==> src/rtl/dist_ram_sdp.sv <==
// Simple-dual-port LUT RAM (one write port, one read port, one clock) with a built-in clear sweep.
// Latency: read is combinational when OUT_REG=0 and one cycle (read-first) when OUT_REG=1; writes land at the edge.
// Backpressure: none; user writes issued while BUSY=1 are dropped and flagged on WE_ERR the following cycle.
module dist_ram_sdp #(
    parameter int                              DATA_W    = 8,
    parameter int                              ADDR_W    = 6,
    parameter logic [DATA_W*(2**ADDR_W)-1:0]   INIT      = '0,
    parameter int                              OUT_REG   = 0,
    parameter logic [DATA_W-1:0]               CLR_VALUE = '0
) (
    input  logic              CLK,
    input  logic              RST,
    input  logic              CLR,
    output logic              BUSY,
    input  logic              WE,
    input  logic [ADDR_W-1:0] WA,
    input  logic [DATA_W-1:0] D,
    output logic              WE_ERR,
    input  logic [ADDR_W-1:0] RA,
    output logic [DATA_W-1:0] O
);

    localparam int                DEPTH = 2 ** ADDR_W;
    localparam logic [ADDR_W-1:0] LAST  = ADDR_W'(DEPTH - 1);

    typedef enum logic {
        IDLE  = 1'b0,
        SWEEP = 1'b1
    } state_t;

    state_t              state;
    state_t              state_nxt;
    logic [ADDR_W-1:0]   cnt;
    logic [ADDR_W-1:0]   cnt_nxt;

    // Single internal write port shared by the user and the sweep; they never
    // compete because user writes are only honoured in IDLE.
    logic                mem_we;
    logic [ADDR_W-1:0]   mem_wa;
    logic [DATA_W-1:0]   mem_wd;

    // Flat storage so the power-up image maps directly onto INIT.
    logic [DATA_W*DEPTH-1:0] mem = INIT;
    logic [DATA_W-1:0]       rd_dat;

    // State register and sweep counter; reset aborts any sweep in progress.
    always_ff @(posedge CLK) begin
        if (RST) begin
            state <= IDLE;
            cnt   <= '0;
        end else begin
            state <= state_nxt;
            cnt   <= cnt_nxt;
        end
    end

    // Next-state logic and write-port arbitration between user and sweep.
    always_comb begin
        state_nxt = state;
        cnt_nxt   = cnt;
        mem_we    = 1'b0;
        mem_wa    = WA;
        mem_wd    = D;
        case (state)
            IDLE: begin
                // The write in the CLR cycle still goes through: BUSY is low.
                mem_we = WE;
                if (CLR) begin
                    state_nxt = SWEEP;
                    cnt_nxt   = '0;
                end
            end
            SWEEP: begin
                mem_we = 1'b1;
                mem_wa = cnt;
                mem_wd = CLR_VALUE;
                // Explicit terminal compare rather than relying on wrap-around.
                if (cnt == LAST) begin
                    state_nxt = IDLE;
                    cnt_nxt   = '0;
                end else begin
                    cnt_nxt = cnt + 1'b1;
                end
            end
            default: begin
                state_nxt = IDLE;
                cnt_nxt   = '0;
            end
        endcase
    end

    // Memory write; nothing is written in a reset cycle, but content survives reset.
    always_ff @(posedge CLK) begin
        if (mem_we && !RST) begin
            mem[int'(mem_wa)*DATA_W +: DATA_W] <= mem_wd;
        end
    end

    // Dropped-write flag, one cycle after the offending write attempt.
    always_ff @(posedge CLK) begin
        if (RST) begin
            WE_ERR <= 1'b0;
        end else begin
            WE_ERR <= (state == SWEEP) && WE;
        end
    end

    assign BUSY   = (state == SWEEP);
    assign rd_dat = mem[int'(RA)*DATA_W +: DATA_W];

    generate
        if (OUT_REG != 0) begin : g_oreg
            logic [DATA_W-1:0] o_q;

            // Registered read samples the array before this edge's write (read-first).
            always_ff @(posedge CLK) begin
                if (RST) begin
                    o_q <= '0;
                end else begin
                    o_q <= rd_dat;
                end
            end

            assign O = o_q;
        end else begin : g_oasync
            assign O = rd_dat;
        end
    endgenerate

endmodule

==> config.mk <==
export PLATFORM = ihp-sg13g2
export DESIGN_NAME = dist_ram_sdp
export DESIGN_NICKNAME = d
export VERILOG_FILES = /design/src/rtl/dist_ram_sdp.sv
export SDC_FILE = /design/constraint.sdc
export NUM_CORES = 1
export LEC_CHECK = 0
export CAP_MARGIN = 20
export CORE_UTILIZATION = 50
export CTS_CLUSTER_SIZE = 7
export DETAILED_ROUTE_END_ITERATION = 16
export DONT_BUFFER_PORTS = 1
export GPL_ROUTABILITY_DRIVEN = 0
export PLACE_DENSITY_LB_ADDON = 0.05
export SYNTH_ARGS = -nofsm -noshare
export SYNTH_HDL_FRONTEND = slang
export SYNTH_SLANG_ARGS = --single-unit
==> constraint.sdc <==
create_clock -name CLK -period 2.2 [get_ports CLK]
set_input_delay 0 -clock CLK [delete_from_list [all_inputs] [get_ports CLK]]
set_output_delay 0 -clock CLK [all_outputs]
set_load 0.03 [all_outputs]
==> ihp-sg13g2_excerpts/config.mk <==
# Some lines of ihp-sg13g2/config.mk
# A value set with ?= is a default, which the design's own settings replace.
export DONT_USE_CELLS += \
sg13g2_lgcp_1 \
sg13g2_sighold \
sg13g2_slgcp_1 \
sg13g2_dfrbp_2
export CORE_MARGIN ?= 17.5
export PLACE_DENSITY ?= 0.65
export MIN_ROUTING_LAYER    ?= Metal2
export MAX_ROUTING_LAYER    ?= Metal5
==> ihp-sg13g2_excerpts/tech.lef <==
# Some lines of ihp-sg13g2/lef/sg13g2_tech.lef
LAYER Metal1
  TYPE ROUTING ;
  DIRECTION HORIZONTAL ;
  PITCH 0.42 ;
  WIDTH 0.16 ;
END Metal1
LAYER Metal2
  TYPE ROUTING ;
  DIRECTION VERTICAL ;
  PITCH 0.48 ;
  WIDTH 0.20 ;
END Metal2
LAYER Metal3
  TYPE ROUTING ;
  DIRECTION HORIZONTAL ;
  PITCH 0.42 ;
  WIDTH 0.20 ;
END Metal3
LAYER Metal4
  TYPE ROUTING ;
  DIRECTION VERTICAL ;
  PITCH 0.48 ;
  WIDTH 0.20 ;
END Metal4
LAYER Metal5
  TYPE ROUTING ;
  DIRECTION HORIZONTAL ;
  PITCH 0.42 ;
  WIDTH 0.20 ;
END Metal5
# Some lines of ihp-sg13g2/lef/sg13g2_stdcell.lef
SITE CoreSite
  CLASS CORE ;
  SIZE 0.48 BY 3.78 ;
END CoreSite
==> ihp-sg13g2_excerpts/setRC.tcl <==
# Some lines of ihp-sg13g2/setRC.tcl
# kohm/um and pF/um, for estimates until the routed wires are extracted.
set_layer_rc -layer Metal2 -resistance 2.53519E-03 -capacitance 1.69121E-04
set_layer_rc -layer Metal3 -resistance 1.54329E-03 -capacitance 1.82832E-04
set_layer_rc -layer Metal4 -resistance 6.31424E-04 -capacitance 1.66454E-04
set_layer_rc -layer Metal5 -resistance 6.84051E-04 -capacitance 8.57431E-05
set_wire_rc -signal -resistance 2.07259E-03 -capacitance 1.73072E-04
set_wire_rc -clock -resistance 2.48603E-03 -capacitance 1.44812E-04
==> ihp-sg13g2_excerpts/cells.lib <==
/* Parts of the Liberty data used for synthesis and timing (excerpt, values as in the source).
   Cells: for some kinds of gate, the type with the most total area after synthesis of run 1. It
   also covers part of the worst setup path after synthesis of run 1. Some of that path's arcs have
   their delay table, in full. Of an arc's conditions, only those that set its delay on the path are
   kept. Further tables are examples, with their first few index points only. Other cells,
   attributes and tables are omitted. */
/* ihp-sg13g2/lib/sg13g2_stdcell_typ_1p20V_25C.lib */
library (sg13g2_stdcell_typ_1p20V_25C) {
  delay_model : table_lookup;
  capacitive_load_unit (1,pf);
  leakage_power_unit : "1pW";
  time_unit : "1ns";
  voltage_unit : "1V";
  nom_temperature : 25;
  nom_voltage : 1.2;
  operating_conditions (sg13g2_stdcell_typ_1p20V_25C) {
    process : 1;
    temperature : 25;
    voltage : 1.2;
  }
  lu_table_template (TIMING_DELAY_7x7ds1) {
    variable_1 : input_net_transition;
    variable_2 : total_output_net_capacitance;
  }
  power_lut_template (passive_POWER_7x1ds1) {
    variable_1 : input_transition_time;
  }
  cell (sg13g2_buf_4) {
    area : 14.5152;
    cell_leakage_power : 337.354;
    pin (X) {
      direction : "output";
      function : "A";
      max_capacitance : 1.2;
    }
    pin (A) {
      direction : "input";
      capacitance : 0.00370215;
    }
  }
  cell (sg13g2_buf_8) {
    area : 23.5872;
    pin (X) {
      direction : "output";
      function : "A";
      max_capacitance : 2.4;
      timing () {
        related_pin : "A";
        timing_sense : positive_unate;
        timing_type : combinational;
        cell_fall (TIMING_DELAY_7x7ds1) {
          index_1 ("0.0186, 0.0966, 0.174, 0.3294, 0.6408, 1.263, 2.5074");
          index_2 ("0.001, 0.1872, 0.312, 0.5184, 0.864, 1.44, 2.4");
          values ( \
            "0.0630408, 0.128584, 0.164302, 0.222447, 0.319423, 0.480942, 0.749679", \
            "0.100198, 0.166951, 0.202729, 0.260967, 0.357986, 0.519298, 0.787991", \
            "0.124937, 0.193854, 0.229647, 0.287936, 0.384826, 0.546217, 0.814808", \
            "0.160674, 0.234479, 0.270332, 0.328381, 0.425315, 0.58644, 0.855168", \
            "0.209615, 0.292884, 0.329405, 0.386781, 0.483137, 0.643491, 0.912004", \
            "0.270826, 0.368124, 0.405768, 0.465241, 0.5607, 0.720198, 0.98756", \
            "0.347584, 0.465706, 0.509064, 0.569767, 0.666411, 0.82741, 1.09411" \
          );
        }
      }
    }
    pin (A) {
      direction : "input";
      capacitance : 0.00856578;
    }
  }
  cell (sg13g2_dfrbpq_1) {
    area : 48.9888;
    cell_leakage_power : 510.516;
    pin (Q) {
      direction : "output";
      function : "IQ";
      max_capacitance : 0.3;
    }
    pin (CLK) {
      direction : "input";
      capacitance : 0.00276968;
      internal_power () {
        rise_power (passive_POWER_7x1ds1) {
          index_1 ("0.0186, 0.0966, 0.174");
          values ( \
            "0.0110468, 0.0106605, 0.0106869" \
          );
        }
      }
    }
    pin (D) {
      direction : "input";
      capacitance : 0.00141962;
    }
    pin (RESET_B) {
      direction : "input";
      capacitance : 0.00508666;
    }
    ff (IQ,IQN) {
      clear : "RESET_B'";
      clocked_on : "CLK";
      next_state : "D";
    }
  }
  cell (sg13g2_mux2_1) {
    area : 18.144;
    cell_leakage_power : 246.339;
    pin (X) {
      direction : "output";
      function : "(!S*A0)+(S*A1)";
      max_capacitance : 0.3;
      timing () {
        related_pin : "S";
        timing_sense : negative_unate;
        timing_type : combinational;
        when : "(A0 * !A1)";
        cell_fall (TIMING_DELAY_7x7ds1) {
          index_1 ("0.0186, 0.0966, 0.174, 0.3294, 0.6408, 1.263, 2.5074");
          index_2 ("0.001, 0.0234, 0.039, 0.0648, 0.108, 0.18, 0.3");
          values ( \
            "0.138607, 0.204684, 0.240811, 0.299048, 0.395457, 0.555442, 0.821987", \
            "0.171992, 0.237997, 0.274246, 0.332492, 0.428918, 0.58914, 0.855724", \
            "0.193266, 0.259153, 0.295551, 0.353757, 0.450214, 0.610351, 0.876965", \
            "0.223782, 0.289763, 0.326061, 0.384371, 0.480781, 0.640974, 0.90745", \
            "0.268417, 0.334422, 0.370815, 0.429111, 0.525507, 0.685743, 0.952196", \
            "0.330238, 0.396961, 0.433315, 0.491585, 0.588106, 0.748273, 1.01484", \
            "0.412935, 0.481315, 0.517845, 0.576458, 0.672935, 0.833431, 1.0999" \
          );
        }
      }
    }
    pin (A0) {
      direction : "input";
      capacitance : 0.00278055;
    }
    pin (A1) {
      direction : "input";
      capacitance : 0.00288461;
    }
    pin (S) {
      direction : "input";
      capacitance : 0.00505031;
    }
  }
  cell (sg13g2_nand2_1) {
    area : 7.2576;
    cell_leakage_power : 81.2456;
    pin (Y) {
      direction : "output";
      function : "!(A*B)";
      max_capacitance : 0.3;
    }
    pin (A) {
      direction : "input";
      capacitance : 0.00288593;
    }
    pin (B) {
      direction : "input";
      capacitance : 0.00297812;
    }
  }
  cell (sg13g2_o21ai_1) {
    area : 9.072;
    cell_leakage_power : 126.64;
    pin (Y) {
      direction : "output";
      function : "!((A1+A2)*B1)";
      max_capacitance : 0.3;
    }
    pin (A1) {
      direction : "input";
      capacitance : 0.00337155;
    }
    pin (A2) {
      direction : "input";
      capacitance : 0.0033406;
    }
    pin (B1) {
      direction : "input";
      capacitance : 0.00320963;
    }
  }
  cell (sg13g2_or3_1) {
    area : 12.7008;
    pin (X) {
      direction : "output";
      function : "(A+B+C)";
      max_capacitance : 0.3;
      timing () {
        related_pin : "B";
        timing_sense : positive_unate;
        timing_type : combinational;
        cell_fall (TIMING_DELAY_7x7ds1) {
          index_1 ("0.0186, 0.0966, 0.174, 0.3294, 0.6408, 1.263, 2.5074");
          index_2 ("0.001, 0.0234, 0.039, 0.0648, 0.108, 0.18, 0.3");
          values ( \
            "0.128107, 0.203094, 0.240933, 0.300179, 0.396809, 0.556906, 0.823261", \
            "0.156272, 0.231527, 0.269774, 0.328907, 0.425563, 0.585704, 0.852069", \
            "0.177169, 0.254006, 0.292505, 0.351961, 0.448708, 0.608977, 0.87564", \
            "0.209146, 0.28931, 0.328312, 0.388304, 0.485781, 0.645965, 0.91237", \
            "0.253286, 0.340232, 0.380473, 0.440705, 0.538595, 0.699444, 0.966367", \
            "0.31122, 0.411361, 0.453286, 0.516435, 0.613602, 0.774322, 1.04102", \
            "0.38955, 0.50993, 0.557556, 0.623937, 0.725409, 0.886033, 1.15326" \
          );
        }
      }
    }
    pin (A) {
      direction : "input";
      capacitance : 0.00259423;
    }
    pin (B) {
      direction : "input";
      capacitance : 0.00252763;
    }
    pin (C) {
      direction : "input";
      capacitance : 0.00240308;
    }
  }
}
### Word-level counts from Yosys, hierarchy flattened

Cells that the tools add are included.

| storage, ports and cells | value |
|---|---|
| bits in registers | 520 |
| bits in latches | 0 |
| bits in writable memories | 0 |
| ROM bits | 0 |
| output and inout port bits | 10 |
| word-level logic and storage cells | 25 |
| memories | 0 |

| operators by class | value |
|---|---|
| add/subtract/negate cells | 2 |
| $mul | 0 |
| div/mod/pow operators | 0 |
| $lt $le $gt $ge | 0 |
| eq/ne operators | 2 |
| shifts and indexed selects | 3 |
| muxes and demuxes | 10 |
| bitwise logic cells | 1 |
| reduce and logical (&&, ||, !) cells | 3 |

Operator list:

| kind | count |
|---|---|
| $bwmux W512 | 1 |
| $shift A8 B33 Y512 const A | 1 |
| $shiftx A512 B10 Y8 | 1 |
| $shiftx A8 B33 Y512 | 1 |
| $neg A9 Y33 | 1 |
| $mux W6 | 3 |
| $pmux W6 S2 | 1 |
| $mux W8 | 1 |
| $add A6 B1 Y6 const B | 1 |
| $eq A6 B6 Y1 const B | 1 |
| $pmux W1 S2 | 2 |
| $logic_and A1 B1 Y1 | 2 |
| $mux W1 | 2 |
| $ne A2 B2 Y1 const B | 1 |
| $logic_not A1 Y1 | 1 |
| $not A1 Y1 | 1 |

### Logic depth before layout (Yosys ltp)

Gate-level depths: netlist of run 1.

| depth | value |
|---|---|
| depth in word-level cells | 4 |
| mapped depth | 14 |
| depth with buffers taken out | 6 |

### Worst setup path after synthesis of run 1

No wires, ideal clock.

| timing path | value |
|---|---|
| kind | reg-to-reg |
| start | register state (netlist: BUSY) |
| end | register mem[496] |
| data arrival time | 1,589 ps |
| path slack | 489 ps |
| stages on the path, launching flop included | 13 |
| path buffers | 6 |
| clock period less this slack | 1,711 ps |
| path through | dfrbpq_1 > buf_8 > mux2_1 > buf_8 > or3_1 > nor4_2 > buf_8 > a21oi_2 > buf_8 > buf_16 > nor3_2 > buf_8 > mux2_1 |

| on the way | value |
|---|---|
| word-level cells in the longest chain between the ends | 4 |
| elaborated cells between the ends (all ways) | 9 |
| classes of those cells | add/sub (1); shift (2); mux (4); bitwise (1); reduce/logical (1) |

RTL lines:

| what | line | text |
|---|---|---|
| from (decl) | 31 | `state_t state;` |
| from (signal assigned) | 52 | `state <= state_nxt;` |
| $mux W6 | 64 | `case (state)` |
| $neg A9 Y33 | 95 | `mem[int'(mem_wa)*DATA_W +: DATA_W] <= mem_wd;` |
| $shiftx A8 B33 Y512 or $shift A8 B33 Y512 (tied branches) | 95 |  |
| $bwmux W512 | 95 |  |
| to (signal, indexed assignment) | 95 |  |
| to (decl) | 43 | `logic [DATA_W*DEPTH-1:0] mem = INIT;` |

Parallel ways exist; a longest one is shown, timed or not.
A chain may end at the register's enable or synchronous reset.

### Worst setup path in the final report of run 1

| timing path | value |
|---|---|
| start | register state (netlist: BUSY) |
| end | register mem[287] |

Same word-level chain as after synthesis.

### Cells and area after synthesis of run 1, for the excerpt's cell types

Instances and area:

| cell type | count | area of all instances (µm²) |
|---|---|---|
| dfrbpq_1 | 520 | 25,474.2 |
| mux2_1 | 372 | 6,749.6 |
| o21ai_1 | 333 | 3,021.0 |
| buf_4 | 85 | 1,233.8 |
| buf_8 | 19 | 448.2 |
| nand2_1 | 55 | 399.2 |
| or3_1 | 2 | 25.4 |
| types not in the excerpt (32) | 595 | 9,386.7 |
| total | 1,981 | 46,738.0 |

### Slew, load and delay along the worst setup path after synthesis of run 1

No wires, ideal clock.

| start of the path | value |
|---|---|
| kind | reg-to-reg |
| clock arrival at the launching flip-flop | 0.0000 ns |

Arc by arc:

| cell type | timing arc | edge in and out | slew at the input (ns) | load capacitance (pF) | arc delay (ns) | output arrival (ns) |
|---|---|---|---|---|---|---|
| dfrbpq_1 | CLK to Q | rise to rise | 0.0000 | 0.0387 | 0.2549 | 0.2549 |
| buf_8 | A to X | rise to rise | 0.1644 | 0.0280 | 0.1262 | 0.3812 |
| mux2_1 | S to X | rise to fall | 0.0341 | 0.0084 | 0.1671 | 0.5483 |
| buf_8 | A to X | fall to fall | 0.0509 | 0.0276 | 0.0879 | 0.6362 |
| or3_1 | B to X | fall to fall | 0.0269 | 0.0054 | 0.1457 | 0.7818 |
| nor4_2 | D to Y | fall to rise | 0.0414 | 0.0087 | 0.1162 | 0.8980 |
| buf_8 | A to X | rise to rise | 0.1359 | 0.0466 | 0.1245 | 1.0225 |
| a21oi_2 | B1 to Y | rise to fall | 0.0412 | 0.0084 | 0.0357 | 1.0582 |
| buf_8 | A to X | fall to fall | 0.0481 | 0.0336 | 0.0887 | 1.1469 |
| buf_16 | A to X | fall to fall | 0.0290 | 0.0531 | 0.0774 | 1.2242 |
| nor3_2 | A to Y | fall to rise | 0.0262 | 0.0087 | 0.1068 | 1.3310 |
| buf_8 | A to X | rise to rise | 0.0998 | 0.0408 | 0.1105 | 1.4415 |
| mux2_1 | S to X | rise to fall | 0.0369 | 0.0014 | 0.1477 | 1.5892 |

| at the end point | value |
|---|---|
| data arrival time | 1.5892 ns |
| required time | 2.0781 ns |
| path slack | 0.4889 ns |

==> results.md, run 1 <==
- Worst Path Max Fanout: 8
- Row cnt: 80
- GRT overflow: 0
- Clock Latency Late Sink: 340 ps
- XOR/XNOR Fraction of Synth Area: 0.155%
- Slew @ Worst Pin: 548 ps
- Core footprint: 92300 um2
- First-pass DRT Iterations: 5
- Routed WL per cell: 40.0 um
- Tmin final: 2070 ps
- R2R Path End: mem[287]
- R2R depth: 9
- Int Pwr: 21.3 mW
- Initial antenna violation count: 0
- Pins over their fanout limit: 1
- Worst vdd ir: 7.24 mV
- N_diodes: 0
- Dpl hpwl: 73400 um
- CP endpoint kind: register
- Crit path cell chain: buf_2 -> buf_1 -> a22oi_1 -> nor2_1 -> nand2_1 -> buf_1 -> buf_1 -> o21ai_1 -> o21ai_1
- Outcome: complete, but fails checks
- Slowest stage delay, CP: 310 ps
- DIE AREA: 116000 um2
- Yosys warns: 1
- Hold crit path type: in2reg
- Clk root buf: buf_16
- Reg2reg setup slack: 130 ps
- CP arrival: 2280 ps
- Die Height: 341 um
- Post-synthesis simple-gate area fraction: 5.79%
- Switching Fraction: 16.3%
- Required time worst endpoint: 2410 ps
- WHS Endpoint: mem[480]
- Synth top area share: 54.5%
- Register area share after synthesis: 54.5%
- Final ANT Viol Nets: 0
- Max-Cap Viols: 0
- CTS Buffer Depth: 3
- Pleak: 2760 nW
- Initial Util: 50.6%
- Yosys top cell by area: dfrbpq_1
- Worst hold margin: 46.2 ps
- Hold Crit Depth: 4
- First-pass GRT wire length: 148000 um
- Tot Pwr: 25.4 mW
- Fill cell count: 4529
- Routed wl Metal3: 48300 um
- Max Slew Vio Count: 0
- Pre-CTS setup slack: -36.4 ps
- Setup violators final: 0
- Iter 0 DRT Violations: 945
- Final hold vios: 0
- Die Span X: 341 um
- Final period util: 94.1%
- Clock skew: 9.57 ps
- Clk sink count: 520
- Min-delay src: WA[0]
- Multiplexer share of the synthesized area: 25.0%
- Max stage delay cell, worst path: nor2_1
- DR vias: 16916
- Synth Register Bits: 520
- Most frequent CP cell: buf_1
- Kind of critical path: reg2reg
- CTS tree: done
- Synth top area cells: dfrbpq_1, mux2_1, mux4_1, o21ai_1, buf_4
- Ys flop type: dfrbpq_1
- Critical path buffer and inverter count: 4
- Fraction of layout cells with a size suffix above 1: 8.17%
- Ports: 34
- WL Metal2: 50700 um
- I/O Buffers: 0
- Slew headroom: 78.2%
- Net Sw Power: 4.16 mW
- Final WL: 103000 um
- Htree depth: 4
- Post-Syn Area: 46700 um2
- WL Metal4: 3810 um
- Main combinational cell family by area after synthesis: multiplexers
- Post-synthesis instance total: 1981
- Vias per cell: 6.58
- RSZ-0062 raised after global routing: false
- Synthesized area per cell: 23.6 um2
- Post-layout util: 58.5%
- Clock power frac: 37.5%
- Part of the power in combinational logic: 6.6%
- Worst R2R Start: BUSY
- # DRC: 0
- Layout Area Growth over Synthesis: 15.5%
- TritonCTS buffer count: 92
- Fmax: 483 MHz
- Largest net degree at the start of global routing: 120
- Failing checks: fanout limit
- Total track usage: 11.5%
- Final worst slack: 129 ps
- Setup TNS: 0 ps
- Clk slew on worst S/H paths: 30 ps
- Synth unique cells: 39
- Tapcells: 0
- Reg power frac: 55.9%
- Top delay family on crit path: buffers and inverters
- Layout Nets: 2591
- Post-synthesis compound-gate area fraction: 7.86%
- Nature of the critical path startpoint: register
- Pwr Density: 471 nW/um2
- Vias in the first global route: 17660
synth_stat cells, types with 4 or more instances:
cell type,n
buf_4,85
nand4_1,6
and2_1,21
inv_1,8
nor2b_1,29
nor2_1,45
a221oi_1,5
a21o_1,5
buf_1,51
nand2_1,55
nand2b_1,25
o21ai_1,333
nand3_1,26
a21oi_1,21
mux4_1,129
or2_1,11
nor2_2,34
buf_2,98
and3_1,6
nand3b_1,7
a22oi_1,26
buf_8,19
dfrbpq_1,520
nor4_1,4
mux2_1,372
nor3_1,15
metal layers:
layer | GRT usage [%] | vias up | part of all wire [%]
Metal1 | - | 8341 | -
Metal3 | 19.4 | 420 | 47
Metal2 | 27.0 | 8153 | 49
Metal5 | 0 | - | 0
Metal4 | 0.346 | 2 | 3.7
cells in the final DEF, fill, tap and decap left out, drive strengths merged, types with 2 or more instances in the layout:
cell	instances
dfrbpq	520
tiehi	520
mux2	372
o21ai	333
buf	319
mux4	129
nor2	79
nand2	56
nor2b	30
a22oi	26
nand3	26
nand2b	25
a21oi	24
and2	21
nor3	18
or2	11
inv	9
dlygate4sd3	8
nand3b	7
nand4	6
and3	6
nor4	6
a221oi	5
a21o	5
xnor2	3
and4	2
or3	2
xor2	2
worst reg2reg max path: stages, from the launching register on:
cell      delay (ps)
dfrbpq_1         230
buf_2            180
buf_1            140
a22oi_1          230
nor2_1           310
nand2_1          270
buf_1            200
buf_1            180
o21ai_1          130
o21ai_1           70
sequential cells by signal, summed over array words and instances (netlist names):
signal and cells:
BUSY 1, WE_ERR 1, mem 512, cnt 6
logic make-up (layout without fill, tap and decap cells):
family	count (synthesis)	in the layout
other	1	520
flip-flops	520	520
XOR/XNOR	5	5
buffers and inverters	265	336
AO/OA/AOI/OAI	393	393
multiplexers	501	501
AND/OR/NAND/NOR	296	296
timing repair:
item                                    in CTS  in global routing
setup buffers                                4                  5
gates resized for setup                      0                  5
endpoints found under the setup margin       8                 92
gates cloned                                 0                  0
hold endpoints to repair                    14                  0
pin swaps                                    1                  1
hold buffers                                 8                  0
power by group through the flow:
stage	registers (mW)	logic (mW)	clock network [mW]
3_3_place_gp	14.3	1.63	0
5_1_grt	14.3	1.86	9.93
6_report	14.2	1.69	9.53
3_5_place_dp	14.3	1.65	0
4_1_cts	14.2	1.68	9.56
2_1_floorplan	14.2	1.42	0
how the worst max path moves through the flow:
stage          start  endpoint  slack, ps  depth (start not counted)
6_report        BUSY  mem[287]        130                          9
3_5_place_dp    BUSY  mem[236]        -40                          7
5_1_grt         BUSY  mem[303]          5                          9
3_3_place_gp    BUSY  mem[237]         -5                          7
4_1_cts         BUSY  mem[216]         60                         10
2_1_floorplan   BUSY  mem[496]        490                         12
stage by stage:
stage / cell area [um2] / std cells
final: 54000 / 2571
after global routing: 54000 / 2571
after CTS: 53900 / 2565
after detailed placement: 49300 / 2455
after global placement: 49300 / 2455
after floorplan: 50500 / 2500
layout make-up:
| type | instances | area (um2) | share of cell area, % |
|---|---|---|---|
| flip-flops and latches | 520 | 25500 | 47.2 |
| tie cells | 520 | 3770 | 6.99 |
| repair buffers | 229 | 2120 | 3.93 |
| inverters | 9 | 61.7 | 0.114 |
| multi-input cells | 1195 | 18100 | 33.6 |
| clock buffers | 98 | 4450 | 8.23 |
No activity file was read; power rests on OpenSTA's default activity.
==> run 2, diff against run 1 <==
--- a/config.mk
+++ b/config.mk
@@ -11,7 +11,7 @@
 export DETAILED_ROUTE_END_ITERATION = 16
 export DONT_BUFFER_PORTS = 1
 export GPL_ROUTABILITY_DRIVEN = 0
-export PLACE_DENSITY_LB_ADDON = 0.05
+export PLACE_DENSITY = 0.67
 export SYNTH_ARGS = -nofsm -noshare
 export SYNTH_HDL_FRONTEND = slang
 export SYNTH_SLANG_ARGS = --single-unit
==> run 2 against run 1 <==
The run still ends with fanout limit unresolved; non-clock buffer count decreased by 2; core utilization decreased by 0.19 points; first-iteration DRC count increased by 26%; cell count about the same; sequential cell count unchanged; critical path type unchanged; critical endpoint is now mem[127]; setup slack improved by 23 ps; total power decreased by 0.12%.
==> results.md, run 2 (same netlist as run 1, synthesis figures left out) <==
- Pins over their fanout limit: 1 (unchanged)
- Layout Area Growth over Synthesis: 15.2% (was 15.5%)
- Routed WL per cell: 38.8 um (was 40.0 um)
- Nature of the critical path startpoint: register (unchanged)
- Final period util: 93.1% (was 94.1%)
- Final WL: 99700 um (was 103000 um)
- Tapcells: 0 (unchanged)
- Largest net degree at the start of global routing: 120 (unchanged)
- Cells after DPL: 2459 (was 2455)
- # DRC: 0 (unchanged)
- Core footprint: 92300 um2 (unchanged)
- DIE AREA: 116000 um2 (unchanged)
- Clk sink count: 520 (unchanged)
- Iter 0 DRT Violations: 1191 (was 945)
- Hold crit path type: in2reg (unchanged)
- Biggest regs: mem (512), cnt (6) (unchanged)
- Max Slew Vio Count: 0 (unchanged)
- Failing checks: fanout limit (unchanged)
- First-pass DRT Iterations: 5 (unchanged)
- Htree depth: 4 (unchanged)
- Total track usage: 11.1% (was 11.5%)
- I/O Buffers: 0 (unchanged)
- Vias in the first global route: 17700 (was 17660)
- Setup TNS: 0 ps (unchanged)
- GRT overflow: 0 (unchanged)
- Fmax: 488 MHz (was 483 MHz)
- RSZ-0062 raised after global routing: false (unchanged)
- Postcts setup bufs: 0 (was 4)
- Max-Cap Viols: 0 (unchanged)
- CTS Buffer Depth: 3 (unchanged)
- N_diodes: 0 (unchanged)
- Worst vdd ir: 7.07 mV (was 7.24 mV)
- Slew @ Worst Pin: 533 ps (was 548 ps)
- Slew headroom: 78.7% (was 78.2%)
- Required time worst endpoint: 2410 ps (about the same)
- Die Height: 341 um (unchanged)
- Fraction of layout cells with a size suffix above 1: 7.28% (was 8.17%)
- Ports: 34 (unchanged)
- Worst Path Max Fanout: 8 (unchanged)
- Fin cells: 2569 (was 2571)
- Most frequent cells in the layout: dfrbpq_1, tiehi, mux2_1 (unchanged)
- Die Span X: 341 um (unchanged)
- DR vias: 16776 (was 16916)
- Layout Nets: 2589 (was 2591)
- Pleak: 2770 nW (was 2760 nW)
- Kind of critical path: reg2reg (unchanged)
- Tmin final: 2050 ps (was 2070 ps)
- Largest register FFs: 512 (unchanged)
- Final hold vios: 0 (unchanged)
- Clk slew on worst S/H paths: 20 ps (was 30 ps)
- Initial Util: 50.6% (unchanged)
- Clock Latency Late Sink: 340 ps (about the same)
- CTS tree: done (unchanged)
- Pwr Density: 472 nW/um2 (was 471 nW/um2)
- First-pass GRT wire length: 144000 um (was 148000 um)
- Outcome: complete, but fails checks (unchanged)
- CP arrival: 2250 ps (was 2280 ps)
- Dpl hpwl: 71800 um (was 73400 um)
- CP endpoint kind: register (unchanged)
- Clock skew: 7.97 ps (was 9.57 ps)
- Vias per cell: 6.53 (was 6.58)
- Initial antenna violation count: 0 (unchanged)
- Row cnt: 80 (unchanged)
- TritonCTS buffer count: 92 (unchanged)
- Clk root buf: buf_16 (unchanged)
- Setup violators final: 0 (unchanged)
- Largest Register: mem (unchanged)
- Final ANT Viol Nets: 0 (unchanged)
==> run 2: changes by cell type in the layout (fill, tap and decap cells not counted), sizes merged <==
cell,previous run,this run
buf,319,314
dlygate4sd3,8,11
==> run 2: worst paths after layout <==
kind	depth (start not counted)	slack [ps]	end	start
min reg2reg	2	290	mem[421]	mem[421]
max reg2reg	10	150	mem[127]	BUSY
min	3	110	mem[129]	D[1]
max	10	150	mem[127]	BUSY
==> run 2: cell type report <==
class                   count  area, um2
tie cells                 520       3770
inverters                   9       61.7
clock buffers              98       4450
repair buffers            227       1950
fillers                  4509      38500
multi-input cells        1195      18100
flip-flops and latches    520      25500
==> run 2: stage by stage <==
stage	worst slack (ps)	utilization, %	hold slack, ps	power (mW)	cell area, um2
finish	152	58.3	114	25.4	53800
global route	32.8	58.3	62.8	26.0	53800
CTS	131	58.3	42.7	25.4	53800
detailed placement	144	53.3	61.3	15.9	49200
global placement	173	53.3	61.8	15.9	49200
floorplan	489	-	86.6	15.6	50500
==> run 2: critical path: stages, from the launching register on <==
cell and delay [ps]:
dfrbpq_1 220, buf_1 140, inv_8 50, a21o_1 170, or3_1 160, buf_1 180
a21oi_2 120, buf_4 130, buf_1 200, nor2_2 310, mux2_1 230
==> run 2: routing by layer <==
layer   track usage [%]  vias up  wire, um
Metal1                -     8330         -
Metal4            0.324       17      3090
Metal3             18.6      405     46000
Metal5           0.0441        -       268
Metal2             26.2     8024     50300
==> run 2: power breakdown <==
part           total [mW]  internal, mW  switching, mW
Clock                9.53          6.46           3.07
Combinational        1.66         0.877          0.786
Sequential           14.2          13.9          0.289
Total                25.4          21.3           4.14
==> run 2: what timing repair did <==
item                       in CTS  in global routing
hold endpoints to repair       23                  0
resized for setup               0                  2
hold buffers                   11                  0
setup endpoints to repair       0                  4
==> run 3, diff against run 2 <==
--- a/config.mk
+++ b/config.mk
@@ -12,6 +12,7 @@
 export DONT_BUFFER_PORTS = 1
 export GPL_ROUTABILITY_DRIVEN = 0
 export PLACE_DENSITY = 0.67
+export REMOVE_ABC_BUFFERS = 1
 export SYNTH_ARGS = -nofsm -noshare
 export SYNTH_HDL_FRONTEND = slang
 export SYNTH_SLANG_ARGS = --single-unit
==> run 3 against run 2 <==
First-iteration DRC count is 15% lower; the flow still finishes with violations (fanout limit); cell area is 0.25% lower; critical path depth stayed put; sequential share of layout area is 0.12 points higher.
==> results.md, run 3 (same netlist as run 1, synthesis figures left out) <==
- CP endpoint kind: register (unchanged)
- CTS tree: done (unchanged)
- Fraction of layout cells with a size suffix above 1: 7.52% (was 7.28%)
- I/O Buffers: 0 (unchanged)
- Biggest regs: mem (512), cnt (6) (unchanged)
- # DRC: 0 (unchanged)
- Ports: 34 (unchanged)
- Clk root buf: buf_16 (unchanged)
- Slew headroom: 76.3% (was 78.7%)
- Setup violators final: 0 (unchanged)
- DIE AREA: 116000 um2 (unchanged)
- First-pass GRT wire length: 141000 um (was 144000 um)
- Pleak: 2780 nW (was 2770 nW)
- Pins over their fanout limit: 1 (unchanged)
- Vias in the first global route: 17572 (was 17700)
- Final WL: 97500 um (was 99700 um)
- Routed WL per cell: 38.2 um (was 38.8 um)
- Clock Latency Late Sink: 330 ps (was 340 ps)
- Die Span X: 341 um (unchanged)
- R2R Path End: mem[95] (was mem[127])
- Row cnt: 80 (unchanged)
- R2R depth: 10 (unchanged)
- Final ANT Viol Nets: 0 (unchanged)
- Fmax: 483 MHz (was 488 MHz)
- Dpl hpwl: 69600 um (was 71800 um)
- Outcome: complete, but fails checks (unchanged)
- Htree depth: 4 (unchanged)
- Iter 0 DRT Violations: 1009 (was 1191)
- Reg2reg setup slack: 130 ps (was 150 ps)
- N_diodes: 0 (unchanged)
- Layout Area Growth over Synthesis: 14.9% (was 15.2%)
- Max Slew Vio Count: 0 (unchanged)
- Nature of the critical path startpoint: register (unchanged)
- Worst vdd ir: 5.27 mV (was 7.07 mV)
- Clk slew on worst S/H paths: 20 ps (about the same)
- Initial Util: 50.6% (unchanged)
- Clk sink count: 520 (unchanged)
- Required time worst endpoint: 2400 ps (was 2410 ps)
- Final period util: 94.1% (was 93.1%)
- TritonCTS buffer count: 92 (unchanged)
- Largest register FFs: 512 (unchanged)
- Tmin final: 2070 ps (was 2050 ps)
- Core footprint: 92300 um2 (unchanged)
- WHS Endpoint: mem[7] (was mem[129])
- Largest net degree at the start of global routing: 120 (unchanged)
- Kind of critical path: reg2reg (unchanged)
- Max-Cap Viols: 0 (unchanged)
- Tapcells: 0 (unchanged)
- GRT overflow: 0 (unchanged)
- Die Height: 341 um (unchanged)
- Largest Register: mem (unchanged)
- Layout Nets: 2574 (was 2589)
- RSZ-0062 raised after global routing: false (unchanged)
- DR vias: 16808 (was 16776)
- CTS Buffer Depth: 3 (unchanged)
- Hold crit path type: in2reg (unchanged)
- Pwr Density: 473 nW/um2 (was 472 nW/um2)
- Total track usage: 10.8% (was 11.1%)
- Failing checks: fanout limit (unchanged)
- First-pass DRT Iterations: 5 (unchanged)
- Slew @ Worst Pin: 594 ps (was 533 ps)
- Worst Path Max Fanout: 8 (unchanged)
- Hold Crit Depth: 3 (unchanged)
- CP arrival: 2270 ps (was 2250 ps)
- Worst R2R Start: BUSY (unchanged)
- Initial antenna violation count: 0 (unchanged)
- Worst hold margin: 59.4 ps (was 114 ps)
- Vias per cell: 6.58 (was 6.53)
- Postcts setup bufs: 0 (unchanged)
- Final hold vios: 0 (unchanged)
- Clock skew: 6.52 ps (was 7.97 ps)
- Min-delay src: D[7] (was D[1])
- Most frequent cells in the layout: dfrbpq_1, tiehi, mux2_1 (unchanged)
- Post-layout util: 58.2% (was 58.3%)
-- run 3: cell count changes in the layout (fill, tap and decap cells not counted) --
| cell | previous run | this run |
|---|---|---|
| nor2b_2 | 1 | 3 |
| nor2b_1 | 29 | 27 |
| buf_8 | 6 | 5 |
| dlygate4sd3_1 | 11 | 7 |
| buf_4 | 7 | 9 |
| buf_1 | 174 | 160 |
| buf_2 | 29 | 31 |
-- run 3: repair_timing --
item | in CTS | in global routing
resized for setup | 0 | 4
hold endpoints to repair | 14 | 0
setup endpoints to repair | 0 | 25
hold buffers | 7 | 0
-- run 3: worst max-delay path by stage --
stage | slack, ps | start | to | depth (start not counted)
after floorplan | -1940 | BUSY | mem[371] | 5
after global placement | 70 | BUSY | mem[86] | 10
after detailed placement | 60 | BUSY | mem[110] | 10
after CTS | 50 | BUSY | mem[86] | 10
after global routing | 3 | BUSY | mem[95] | 10
final | 130 | BUSY | mem[95] | 10
-- run 3: stage by stage --
stage	std cells	worst slack [ps]	instance area [um2]	TNS [ps]	power (mW)
after floorplan	2244	-1940	47400	-425020	15.4
after CTS	2554	49.7	53700	0	25.4
after global routing	2554	2.83	53700	0	26.0
after detailed placement	2449	55.4	49100	0	16.0
after global placement	2449	65.6	49100	0	15.9
final	2554	129	53700	0	25.4
-- run 3: cell type report --
type / count / area, um2
Fill cell: 4495 / 38600
Sequential cell: 520 / 25500
Multi-Input combinational cell: 1195 / 18100
Clock buffer: 98 / 4450
Tie cell: 520 / 3770
Timing Repair Buffer: 212 / 1810
Inverter: 9 / 61.7
-- run 3: metal layers --
layer	vias to the layer above	wire, um	GRT usage (%)	part of all wire, %
Metal3	439	43800	17.6	45
Metal1	8304	-	-	-
Metal5	-	94	0	0.096
Metal4	10	3280	0.415	3.4
Metal2	8055	50300	25.8	52
-- run 3: critical path: stages (launching register included) --
cell	delay [ps]
dfrbpq_1	210
buf_1	150
and2_1	160
a21o_1	190
buf_2	160
or4_1	180
buf_1	150
and2_1	110
buf_1	250
buf_1	240
mux2_1	140
-- run 3: power by group --
group,total (mW),internal [mW],switching (mW)
logic,1.66,0.874,0.784
registers,14.2,13.9,0.296
clock network,9.50,6.46,3.04
total,25.4,21.3,4.12
